**src/rtl/seq_detector_param_if.sv**
```systemverilog
// Serial receive-path bundle for seq_detector_param.
// master: drives the bit stream, pattern reload and counter clear.
// slave : the detector; returns match pulse, match count and the matched prefix length.
// Ports: in_valid/in (qualified serial bit), cfg_load/cfg_pattern (pattern reload),
//        cnt_clr (counter clear), match/match_cnt/prefix_len (detector status).
interface seq_detector_param_if #(
  parameter int PAT_LEN = 7,
  parameter int CNT_W   = 8
);
  localparam int PW = $clog2(PAT_LEN + 1);

  logic               in_valid;
  logic               in;
  logic               cfg_load;
  logic [PAT_LEN-1:0] cfg_pattern;
  logic               cnt_clr;
  logic               match;
  logic [CNT_W-1:0]   match_cnt;
  logic [PW-1:0]      prefix_len;

  modport master (
    output in_valid, in, cfg_load, cfg_pattern, cnt_clr,
    input  match, match_cnt, prefix_len
  );

  modport slave (
    input  in_valid, in, cfg_load, cfg_pattern, cnt_clr,
    output match, match_cnt, prefix_len
  );
endinterface

```
**src/rtl/seq_detector_param.sv**
```systemverilog
// Purpose: KMP-style detector of a runtime-reloadable PAT_LEN-bit pattern (MSB first) in a serial stream.
// Latency: match is a registered pulse in the cycle after the edge that sampled the final bit.
// Flow: no backpressure; bits are consumed only on edges with in_valid=1, state holds otherwise.
// Ports: clk, reset (async, active-high), bus (slave modport of seq_detector_param_if):
//        in_valid/in, cfg_load/cfg_pattern, cnt_clr in; match, match_cnt, prefix_len out.
module seq_detector_param #(
  parameter int                 PAT_LEN = 7,
  parameter logic [PAT_LEN-1:0] PATTERN = 7'b1010111,
  parameter bit                 OVERLAP = 1'b1,
  parameter int                 CNT_W   = 8
) (
  input  logic                 clk,
  input  logic                 reset,
  seq_detector_param_if.slave  bus
);

  localparam int PW = $clog2(PAT_LEN + 1);
  typedef logic [PW-1:0] state_t;

  // State is encoded numerically as the matched prefix length (0..PAT_LEN-1).
  state_t             state_q, state_d;
  logic [PAT_LEN-1:0] pat_q, pat_d;
  logic [PAT_LEN-2:0] hist_q, hist_d;   // last PAT_LEN-1 accepted bits, newest in LSB
  logic               match_q, match_d;
  logic [CNT_W-1:0]   cnt_q, cnt_d;

  logic [PAT_LEN-1:0] window;
  logic [PAT_LEN-1:0] mask;
  state_t             best;
  logic               full;

  always_ff @(posedge clk or posedge reset) begin
    if (reset) begin
      state_q <= '0;
      hist_q  <= '0;
      pat_q   <= PATTERN;
      match_q <= 1'b0;
      cnt_q   <= '0;
    end else begin
      state_q <= state_d;
      hist_q  <= hist_d;
      pat_q   <= pat_d;
      match_q <= match_d;
      cnt_q   <= cnt_d;
    end
  end

  always_comb begin
    state_d = state_q;
    hist_d  = hist_q;
    pat_d   = pat_q;
    match_d = 1'b0;
    cnt_d   = cnt_q;
    window  = {hist_q, bus.in};
    mask    = '0;
    best    = '0;

    // Longest prefix (shorter than the full pattern) that is a suffix of the
    // stream including the incoming bit. Only the last state_q+1 bits are
    // meaningful, which is what makes bits older than a restart invisible.
    for (int k = 1; k < PAT_LEN; k++) begin
      mask = {PAT_LEN{1'b1}} >> (PAT_LEN - k);
      if ((k <= int'(state_q) + 1) &&
          (((window ^ (pat_q >> (PAT_LEN - k))) & mask) == '0)) begin
        best = state_t'(k);
      end
    end

    full = (state_q == state_t'(PAT_LEN - 1)) && (bus.in == pat_q[0]);

    if (bus.cfg_load) begin
      // Reload wins over data: the bit on this edge is dropped.
      pat_d   = bus.cfg_pattern;
      state_d = '0;
      hist_d  = '0;
    end else if (bus.in_valid) begin
      hist_d = window[PAT_LEN-2:0];
      if (full) begin
        match_d = 1'b1;
        if (OVERLAP) begin
          // With state at PAT_LEN-1, best is the longest proper border of the pattern.
          state_d = best;
        end else begin
          state_d = '0;
          hist_d  = '0;
        end
      end else begin
        state_d = best;
      end
    end

    // A clear coinciding with a match leaves exactly that match counted.
    if (bus.cnt_clr) begin
      cnt_d = match_d ? CNT_W'(1) : '0;
    end else if (match_d && (cnt_q != {CNT_W{1'b1}})) begin
      cnt_d = cnt_q + CNT_W'(1);
    end
  end

  assign bus.match      = match_q;
  assign bus.match_cnt  = cnt_q;
  assign bus.prefix_len = state_q;

endmodule

```
**src/flat_wrapper.sv**
```systemverilog
// flat-port wrapper written by rule: the top's interface ports become plain ports
module seq_detector_param_flat 
#(
  parameter int                 PAT_LEN = 7,
  parameter logic [PAT_LEN-1:0] PATTERN = 7'b1010111,
  parameter bit                 OVERLAP = 1'b1,
  parameter int                 CNT_W   = 8
)
  (clk, reset, bus_in_valid, bus_in, bus_cfg_load, bus_cfg_pattern, bus_cnt_clr, bus_match, bus_match_cnt, bus_prefix_len);
  seq_detector_param_if #(.PAT_LEN(PAT_LEN), .CNT_W(CNT_W)) bus_i ();
  input  logic clk;
  input  logic reset;
  input wire logic [$bits(bus_i.in_valid)-1:0] bus_in_valid;
  input wire logic [$bits(bus_i.in)-1:0] bus_in;
  input wire logic [$bits(bus_i.cfg_load)-1:0] bus_cfg_load;
  input wire logic [$bits(bus_i.cfg_pattern)-1:0] bus_cfg_pattern;
  input wire logic [$bits(bus_i.cnt_clr)-1:0] bus_cnt_clr;
  output wire logic [$bits(bus_i.match)-1:0] bus_match;
  output wire logic [$bits(bus_i.match_cnt)-1:0] bus_match_cnt;
  output wire logic [$bits(bus_i.prefix_len)-1:0] bus_prefix_len;
  assign bus_i.in_valid = bus_in_valid;
  assign bus_i.in = bus_in;
  assign bus_i.cfg_load = bus_cfg_load;
  assign bus_i.cfg_pattern = bus_cfg_pattern;
  assign bus_i.cnt_clr = bus_cnt_clr;
  assign bus_match = bus_i.match;
  assign bus_match_cnt = bus_i.match_cnt;
  assign bus_prefix_len = bus_i.prefix_len;
  seq_detector_param #(.PAT_LEN(PAT_LEN), .PATTERN(PATTERN), .OVERLAP(OVERLAP), .CNT_W(CNT_W)) u_core (.clk(clk), .reset(reset), .bus(bus_i));
endmodule
```
**config.mk**
```make
export PLATFORM = asap7
export DESIGN_NAME = seq_detector_param_flat
export DESIGN_NICKNAME = d
export VERILOG_FILES = /design/src/rtl/seq_detector_param_if.sv /design/src/rtl/seq_detector_param.sv /design/src/flat_wrapper.sv
export SDC_FILE = /design/constraint.sdc
export NUM_CORES = 1
export LEC_CHECK = 0
export BUFFER_PORTS_ARGS = -buffer_cell BUFx2_ASAP7_75t_R
export CELL_PAD_IN_SITES_DETAIL_PLACEMENT = 1
export CELL_PAD_IN_SITES_GLOBAL_PLACEMENT = 1
export CORE_MARGIN = 3
export CORE_UTILIZATION = 40
export CORNER = WC
export CTS_BUF_LIST = BUFx4_ASAP7_75t_R BUFx8_ASAP7_75t_R
export CTS_CLUSTER_DIAMETER = 5
export DETAILED_ROUTE_END_ITERATION = 10
export PLACE_DENSITY = 0.84
export SLEW_MARGIN = 0
export SYNTH_ARGS = -nofsm -noshare
export SYNTH_HDL_FRONTEND = slang
export SYNTH_SLANG_ARGS = --single-unit
```
**constraint.sdc**
```tcl
# times in ps, capacitances in fF
create_clock -name clk -period 490 [get_ports clk]
set_input_delay 73.5 -clock clk [delete_from_list [all_inputs] [get_ports clk]]
set_output_delay 73.5 -clock clk [all_outputs]
set_load 10 [all_outputs]
```
**asap7_excerpts/config.mk**
```make
# Some lines of asap7/config.mk
# A value set with ?= is a default, which the design's own settings replace.
export DONT_USE_CELLS          = *x1p*_ASAP7* *xp*_ASAP7*
export DONT_USE_CELLS          += SDF* ICG*
export IO_PLACER_H             ?= M4
export IO_PLACER_V             ?= M5
export MIN_ROUTING_LAYER       ?= M2
export MIN_CLK_ROUTING_LAYER   ?= M4
export MAX_ROUTING_LAYER       ?= M7
```
**asap7_excerpts/tech.lef**
```lef
# Some lines of asap7/lef/asap7_tech_1x_201209.lef
LAYER M2
  TYPE ROUTING ;
  DIRECTION HORIZONTAL ;
  WIDTH 0.018 ;
  PITCH 0.045 0.036 ;
END M2
LAYER M3
  TYPE ROUTING ;
  DIRECTION VERTICAL ;
  PITCH 0.036 ;
  WIDTH 0.018 ;
END M3
LAYER M4
  TYPE ROUTING ;
  DIRECTION HORIZONTAL ;
  PITCH 0.048 ;
  WIDTH 0.024 ;
END M4
LAYER M5
  TYPE ROUTING ;
  DIRECTION VERTICAL ;
  PITCH 0.048 ;
  WIDTH 0.024 ;
END M5
LAYER M6
  TYPE ROUTING ;
  DIRECTION HORIZONTAL ;
  PITCH 0.064 ;
  WIDTH 0.032 ;
END M6
LAYER M7
  TYPE ROUTING ;
  DIRECTION VERTICAL ;
  PITCH 0.064 ;
  WIDTH 0.032 ;
  TYPE ROUTING ;
  DIRECTION VERTICAL ;
END M7
# Some lines of asap7/lef/asap7sc7p5t_28_R_1x_220121a.lef
SITE asap7sc7p5t
  CLASS CORE ;
  SIZE 0.054 BY 0.270 ;
END asap7sc7p5t
```
**asap7_excerpts/setRC.tcl**
```tcl
# Some lines of asap7/setRC.tcl
# kohm/um and fF/um, for estimates until the routed wires are extracted.
set_layer_rc -layer M2 -resistance 4.62311E-02 -capacitance 1.84542E-01
set_layer_rc -layer M3 -resistance 3.63251E-02 -capacitance 1.53955E-01
set_layer_rc -layer M4 -resistance 2.03083E-02 -capacitance 1.89434E-01
set_layer_rc -layer M5 -resistance 1.93005E-02 -capacitance 1.71593E-01
set_layer_rc -layer M6 -resistance 1.18619E-02 -capacitance 1.76146E-01
set_layer_rc -layer M7 -resistance 1.25311E-02 -capacitance 1.47030E-01
set_wire_rc -signal -resistance 3.23151E-02 -capacitance 1.73323E-01
set_wire_rc -clock -resistance 5.13971E-02 -capacitance 1.44549E-01
```
**asap7_excerpts/cells.lib**
```liberty
/* An excerpt, not the whole library; the values are those that the flow read. Cells: for some kinds
   of gate, the type with the most total area after synthesis. Some cells of the worst setup path
   after synthesis are included. Delay tables are given for some arcs of that path, cut to the rows
   and columns near its slews and loads. All files have the units and conditions of the first. Other
   cells, attributes and tables are omitted. */
/* asap7/lib/NLDM/asap7sc7p5t_INVBUF_RVT_SS_nldm_220122.lib.gz */
library (asap7sc7p5t_INVBUF_RVT_SS_nldm_211120) {
  delay_model : table_lookup;
  capacitive_load_unit (1,ff);
  leakage_power_unit : "1pW";
  time_unit : "1ps";
  voltage_unit : "1V";
  nom_temperature : 100;
  nom_voltage : 0.63;
  operating_conditions (PVT_0P63V_100C) {
    process : 1;
    temperature : 100;
    voltage : 0.63;
  }
  lu_table_template (delay_template_7x7_x1) {
    variable_1 : input_net_transition;
    variable_2 : total_output_net_capacitance;
  }
  cell (BUFx6f_ASAP7_75t_R) {
    area : 0.1458;
    pin (Y) {
      direction : output;
      function : "A";
      timing () {
        related_pin : "A";
        timing_sense : positive_unate;
        timing_type : combinational;
        cell_fall (delay_template_7x7_x1) {
          index_1 ("20, 40");
          index_2 ("2.88, 5.76");
          values ( \
            "28.8082, 32.1925", \
            "35.6888, 39.0962" \
          );
        }
      }
    }
    pin (A) {
      direction : input;
      capacitance : 1.11924;
    }
  }
  cell (INVx1_ASAP7_75t_R) {
    area : 0.04374;
    pin (Y) {
      direction : output;
      function : "!A";
      timing () {
        related_pin : "A";
        timing_sense : negative_unate;
        timing_type : combinational;
        cell_fall (delay_template_7x7_x1) {
          index_1 ("40, 80, 160");
          index_2 ("5.76, 11.52");
          values ( \
            "45.8725, 73.6283", \
            "61.344, 89.3587", \
            "84.6722, 119.795" \
          );
        }
      }
    }
    pin (A) {
      direction : input;
      capacitance : 0.578766;
    }
  }
}
/* asap7/lib/NLDM/asap7sc7p5t_OA_RVT_SS_nldm_211120.lib.gz */
library (asap7sc7p5t_OA_RVT_SS_nldm_211120) {
  lu_table_template (delay_template_7x7_x1) {
    variable_1 : input_net_transition;
    variable_2 : total_output_net_capacitance;
  }
  cell (OA211x2_ASAP7_75t_R) {
    area : 0.11664;
    pin (Y) {
      direction : output;
      function : "(A1 * B * C) + (A2 * B * C)";
      timing () {
        related_pin : "A2";
        timing_sense : positive_unate;
        timing_type : combinational;
        cell_fall (delay_template_7x7_x1) {
          index_1 ("20, 40");
          index_2 ("1.44, 2.88");
          values ( \
            "52.4528, 58.554", \
            "58.2497, 64.3504" \
          );
        }
      }
    }
    pin (A1) {
      direction : input;
      capacitance : 0.452518;
    }
    pin (A2) {
      direction : input;
      capacitance : 0.481403;
    }
    pin (B) {
      direction : input;
      capacitance : 0.364942;
    }
    pin (C) {
      direction : input;
      capacitance : 0.375156;
    }
  }
}
/* asap7/lib/NLDM/asap7sc7p5t_SEQ_RVT_SS_nldm_220123.lib */
library (asap7sc7p5t_SEQ_RVT_SS_nldm_220123) {
  lu_table_template (delay_template_7x7) {
    variable_1 : input_net_transition;
    variable_2 : total_output_net_capacitance;
  }
  cell (DFFASRHQNx1_ASAP7_75t_R) {
    area : 0.37908;
    leakage_power () {
      value : 4004.39;
    }
    pin (QN) {
      direction : output;
      function : "IQN";
      timing () {
        related_pin : "CLK";
        timing_sense : non_unate;
        timing_type : rising_edge;
        cell_rise (delay_template_7x7) {
          index_1 ("5, 10, 20");
          index_2 ("1.44, 2.88");
          values ( \
            "83.5419, 97.0244", \
            "85.3986, 98.8772", \
            "89.1247, 102.605" \
          );
        }
      }
    }
    pin (CLK) {
      direction : input;
      capacitance : 0.433982;
    }
    pin (D) {
      direction : input;
      capacitance : 0.527811;
    }
    pin (RESETN) {
      direction : input;
      capacitance : 0.704025;
    }
    pin (SETN) {
      direction : input;
      capacitance : 1.02641;
    }
    ff (IQN,IQNN) {
      clear : "!SETN";
      clocked_on : "CLK";
      next_state : "!D";
      preset : "!RESETN";
    }
  }
}
/* asap7/lib/NLDM/asap7sc7p5t_SIMPLE_RVT_SS_nldm_211120.lib.gz */
library (asap7sc7p5t_SIMPLE_RVT_SS_nldm_211120) {
  lu_table_template (delay_template_7x7_x1) {
    variable_1 : input_net_transition;
    variable_2 : total_output_net_capacitance;
  }
  cell (NAND2x1_ASAP7_75t_R) {
    area : 0.08748;
    leakage_power () {
      value : 1019.9;
    }
    pin (Y) {
      direction : output;
      function : "(!A) + (!B)";
    }
    pin (A) {
      direction : input;
      capacitance : 0.924899;
    }
    pin (B) {
      direction : input;
      capacitance : 0.924444;
    }
  }
  cell (OR3x1_ASAP7_75t_R) {
    area : 0.08748;
    pin (Y) {
      direction : output;
      function : "(A) + (B) + (C)";
      timing () {
        related_pin : "C";
        timing_sense : positive_unate;
        timing_type : combinational;
        cell_fall (delay_template_7x7_x1) {
          index_1 ("10, 20, 40");
          index_2 ("0.72, 1.44, 2.88");
          values ( \
            "44.2832, 49.8127, 58.8612", \
            "46.2898, 51.8108, 60.8392", \
            "49.9615, 55.4759, 64.4735" \
          );
        }
      }
    }
    pin (A) {
      direction : input;
      capacitance : 0.549179;
    }
    pin (B) {
      direction : input;
      capacitance : 0.510903;
    }
    pin (C) {
      direction : input;
      capacitance : 0.511424;
    }
  }
  cell (OR5x1_ASAP7_75t_R) {
    area : 0.11664;
    pin (Y) {
      direction : output;
      function : "(A) + (B) + (C) + (D) + (E)";
      timing () {
        related_pin : "B";
        timing_sense : positive_unate;
        timing_type : combinational;
        cell_fall (delay_template_7x7_x1) {
          index_1 ("40, 80, 160, 320");
          index_2 ("0.72, 1.44, 2.88");
          values ( \
            "69.7528, 76.8357, 87.997", \
            "77.7018, 84.7961, 96.0187", \
            "89.0034, 96.3263, 107.971", \
            "107.093, 114.879, 126.928" \
          );
        }
      }
    }
    pin (A) {
      direction : input;
      capacitance : 0.483058;
    }
    pin (B) {
      direction : input;
      capacitance : 0.434739;
    }
    pin (C) {
      direction : input;
      capacitance : 0.433194;
    }
    pin (D) {
      direction : input;
      capacitance : 0.434474;
    }
    pin (E) {
      direction : input;
      capacitance : 0.47167;
    }
  }
  cell (XNOR2x2_ASAP7_75t_R) {
    area : 0.16038;
    leakage_power () {
      value : 3279.96;
    }
    pin (Y) {
      direction : output;
      function : "(A * B) + (!A * !B)";
    }
    pin (A) {
      direction : input;
      capacitance : 0.902191;
    }
    pin (B) {
      direction : input;
      capacitance : 0.858791;
    }
  }
}
```
## The excerpt's cells in the synthesized netlist

Cells by type:

| library cell | count | total area (µm²) |
|---|---|---|
| DFFASRHQNx1 | 24 | 9.098 |
| XNOR2x2 | 15 | 2.406 |
| NAND2x1 | 23 | 2.012 |
| OA211x2 | 11 | 1.283 |
| INVx1 | 19 | 0.831 |
| OR3x1 | 9 | 0.787 |
| BUFx6f | 3 | 0.437 |
| OR5x1 | 3 | 0.350 |
| types not in the excerpt (17) | 57 | 5.934 |
| all cells | 164 | 23.138 |

## Slew, load and delay along the worst setup path after synthesis

OpenSTA, ideal clock, no wires.

| start of the path | value |
|---|---|
| kind | reg-to-reg |
| clock arrival at the launching flip-flop | 0.0 ps |

Arc by arc:

| library cell | arc | edges | slew at the input (ps) | fanout | output load (fF) | cell delay (ps) |
|---|---|---|---|---|---|---|
| DFFASRHQNx1 | CLK->QN | rise->rise | 0.0 | 4 | 2.52 | 91.8 |
| INVx1 | A->Y | rise->fall | 57.0 | 3 | 10.89 | 77.2 |
| OR5x1 | B->Y | fall->fall | 113.0 | 1 | 1.12 | 86.3 |
| BUFx6f | A->Y | fall->fall | 32.3 | 7 | 4.62 | 35.1 |
| OR2x6 | A->Y | fall->fall | 15.5 | 5 | 3.24 | 41.9 |
| OR3x1 | C->Y | fall->fall | 18.8 | 2 | 1.36 | 51.0 |
| OA211x2 | A2->Y | fall->fall | 26.6 | 1 | 1.12 | 53.0 |
| BUFx6f | A->Y | fall->fall | 22.9 | 1 | 0.52 | 27.0 |

| end of the path | value |
|---|---|
| data arrival time | 463.3 ps |
| required time | 479.4 ps |
| slack | 16.1 ps |

==> results.py <==
metrics = {
    "floorplan": {
        "fp.dieArea_um2": 185,
        "boundaryPins": 25,
        "die_x_um": 13.6,
        "core_um2": 55.1,
        "start_util_pct": 42.0,
        "row_count": 27,
        "die_h_um": 13.6,
    },
    "timing": {
        "finClkSkew_ps": 3.90,
        "slew_violations": 0,
        "worst_pin_slew_ps": 243,
        "setup_tns_ps": 0,
        "maxClockFrequency_mhz": 2310,
        "maxSlewHeadroom_pct": 24.1,
        "hold_violations": 0,
        "layout_setup_ws_ps": 56.4,
        "finalWorstPathRequiredPeriod_ps": 434,
        "rsz0062_at_grt": "false",
        "fin_crit_sh_pct": 88.5,
        "setup_viol": 0,
    },
    "drt": {
        "drt-wirelength-per-cell_um": 1.74,
        "routed_wl_um": 450,
        "vias": 1476,
        "drcViolationCount": 0,
        "ant_nets": 0,
        "routed_via_density": 5.70,
        "first_pass_iters": 2,
        "dr.first_iter.drc_count": 14,
    },
    "clocking": {
        "cts_tree": "done",
        "cts-hold-fix-buffers": 0,
        "cts-resized-gates": 0,
        "cts.clk_slew.worst_paths_ps": 40,
        "numClockSinks": 24,
        "clk_latency_ps": 77,
        "cts_max_path_buffers": 2,
        "cts_made_buffers": 3,
        "root_buffer": "BUFx4",
        "postCtsSetupBuffers": 0,
        "cts-htree-levels": 1,
    },
    "yosys": {
        "yosys_warnings": 1,
        "ys_ff_latch": 24,
        "seq_area_frac_synth_pct": 39.3,
        "synth.distinct_cells": 25,
        "syn_inst": 164,
        "synth_ff_type": "DFFASRHQNx1",
        "synth_area_um2": 23.1,
        "synthArstFlopShare_pct": 100,
        "syn_avg_cell_area_um2": 0.141,
    },
    "setup_path": {
        "crit_type": "register to register",
        "rr_endpoint": "u_core.bus.match_cnt[2]",
        "r2r-start": "u_core.pat_q[0]",
        "end_kind": "register",
        "crit_path_end": "u_core.bus.match_cnt[2]",
        "rrSetupSlack_ps": 56,
        "worst_setup_path_start_kind": "register",
        "cp.arrival_ps": 489,
        "required_ps": 545,
        "worst-path-max-fanout": 7,
        "reg2reg_depth": 5,
        "cp-startpoint": "u_core.pat_q[0]",
    },
    "power": {
        "comb_power_share_pct": 28.8,
        "power.leakage_nw": 263,
        "p_per_area_nw_per_um2": 3350,
        "clkPwrFrac_pct": 31.3,
        "switchingPower_w": 0.0000291,
        "p_int_w": 0.0000611,
        "swShare_pct": 32.2,
        "p_seq_share_pct": 39.9,
        "peakVddDrop_uv": 968,
    },
    "global_routing": {
        "first_global_vias": 1466,
        "grt_max_degree": 22,
        "grt_overflow": 0,
        "grt_pass1_wl_um": 723,
        "grt_usage_pct": 3.03,
    },
    "place": {
        "dpl_cell_area_um2": 26.5,
        "port_buffers": 24,
        "gp_congestion": 0.526,
        "hpwl_um": 373,
        "pre_cts_ws_ps": 43.3,
    },
    "status": {
        "status": "finished clean",
    },
    "hold_path": {
        "hold_class": "primary input to register",
    },
    "final_layout": {
        "final_nets": 219,
        "fill_cells": 370,
        "utilization_pct": 49.0,
        "area_growth_syn_to_layout_pct": 16.7,
        "num_antenna_cells": 0,
        "finalInstanceArea_um2": 27.0,
        "drive_gt1_share_pct": 42.0,
    },
    "flow_run": {
        "maxCapViolCount": 0,
    },
}
==> per-stage QoR <==
stage	cells	hold slack, ps	total power (W)
after floorplan	187	62.4	0.0000596
after global placement	255	90.1	0.0000629
after detailed placement	255	92.4	0.0000633
after CTS	259	8.55	0.0000909
after global routing	259	7.51	0.0000938
final	259	8.50	0.0000905
==> logic make-up after synthesis <==
group / count (synthesis) / synth area share [%]
compound gates: 27 / 12.9
other cells: 1 / 0.189
simple gates: 52 / 21.0
buf+inv: 36 / 9.89
flops: 24 / 39.3
xor+xnor: 24 / 16.7
==> sequential cells by signal, indices dropped and copies added (netlist names) <==
name,flops
u_core.bus.match,1
u_core.bus.match_cnt,8
u_core.bus.prefix_len,3
u_core.hist_q,5
u_core.pat_q,7
==> per-layer routing <==
metal / global-route usage [%] / wire length (um)
M3: 5.96 / 216
M7: 0 / 0
M2: 6.15 / 163
M6: 0 / 0
M4: 1.28 / 42
M5: 1.35 / 28
==> worst max-delay path, cell delays in order, from the launching register on <==
cell,delay [ps]
DFFASRHQNx1,113
XNOR2x1,41
OR5x1,107
OR4x1,75
XNOR2x2,47
AND2x2,28
==> placed cells by master (no fill, tap or decap), types with 2 or more instances in the layout <==
master	instances
BUFx4	3
AND3x1	3
OR4x1	3
OR3x1	9
XNOR2x2	15
INVx1	19
NAND2x1	23
XOR2x2	8
OR5x1	3
OAI21x1	2
AO21x1	2
NOR2x1	3
AND2x2	3
OA211x2	11
OR2x2	2
DFFASRHQNx1	24
OA21x2	10
TIEHIx1	24
BUFx2	31
==> synthesized netlist by cell type, types with 3 or more instances <==
cell type	count	share of area [%]
DFFASRHQNx1	24	39
NAND2x1	23	8.7
INVx1	19	3.6
XNOR2x2	15	10
BUFx2	14	4.4
OA211x2	11	5.5
OA21x2	10	4.4
OR3x1	9	3.4
XOR2x2	8	5.5
AND2x2	3	1.1
AND3x1	3	1.1
BUFx6f	3	1.9
NOR2x1	3	1.1
OR4x1	3	1.3
OR5x1	3	1.5
==> power by group through the flow <==
stage           logic, W  clock network, W  registers (W)
2_1_floorplan  0.0000233                 0      0.0000363
3_3_place_gp   0.0000258                 0      0.0000370
3_5_place_dp   0.0000262                 0      0.0000372
4_1_cts        0.0000262         0.0000285      0.0000362
5_1_grt        0.0000275         0.0000299      0.0000364
6_report       0.0000261         0.0000283      0.0000361
==> layout make-up <==
class	instances	area [um^2]	share of cell area (%)
tie cells	24	1.05	3.89
flip-flops and latches	24	9.10	33.7
clock buffers	4	0.481	1.78
multi-input cells	103	11.7	43.4
well taps	54	1.57	5.83
inverters	19	0.831	3.08
repair buffers	31	2.26	8.37
==> how the worst min path moves through the flow <==
stage	start	depth (start not counted)	slack (ps)	endpoint
floorplan	bus_cnt_clr	1	62	u_core.bus.match_cnt[7]
global placement	u_core.bus.match_cnt[7]	1	90	u_core.bus.match_cnt[7]
detailed placement	u_core.bus.match_cnt[7]	1	92	u_core.bus.match_cnt[7]
CTS	bus_cnt_clr	2	9	u_core.bus.match_cnt[7]
global route	bus_cnt_clr	2	8	u_core.bus.match_cnt[7]
finish	bus_cnt_clr	2	9	u_core.bus.match_cnt[7]
Note: power is estimated with default switching activity, not from simulation.
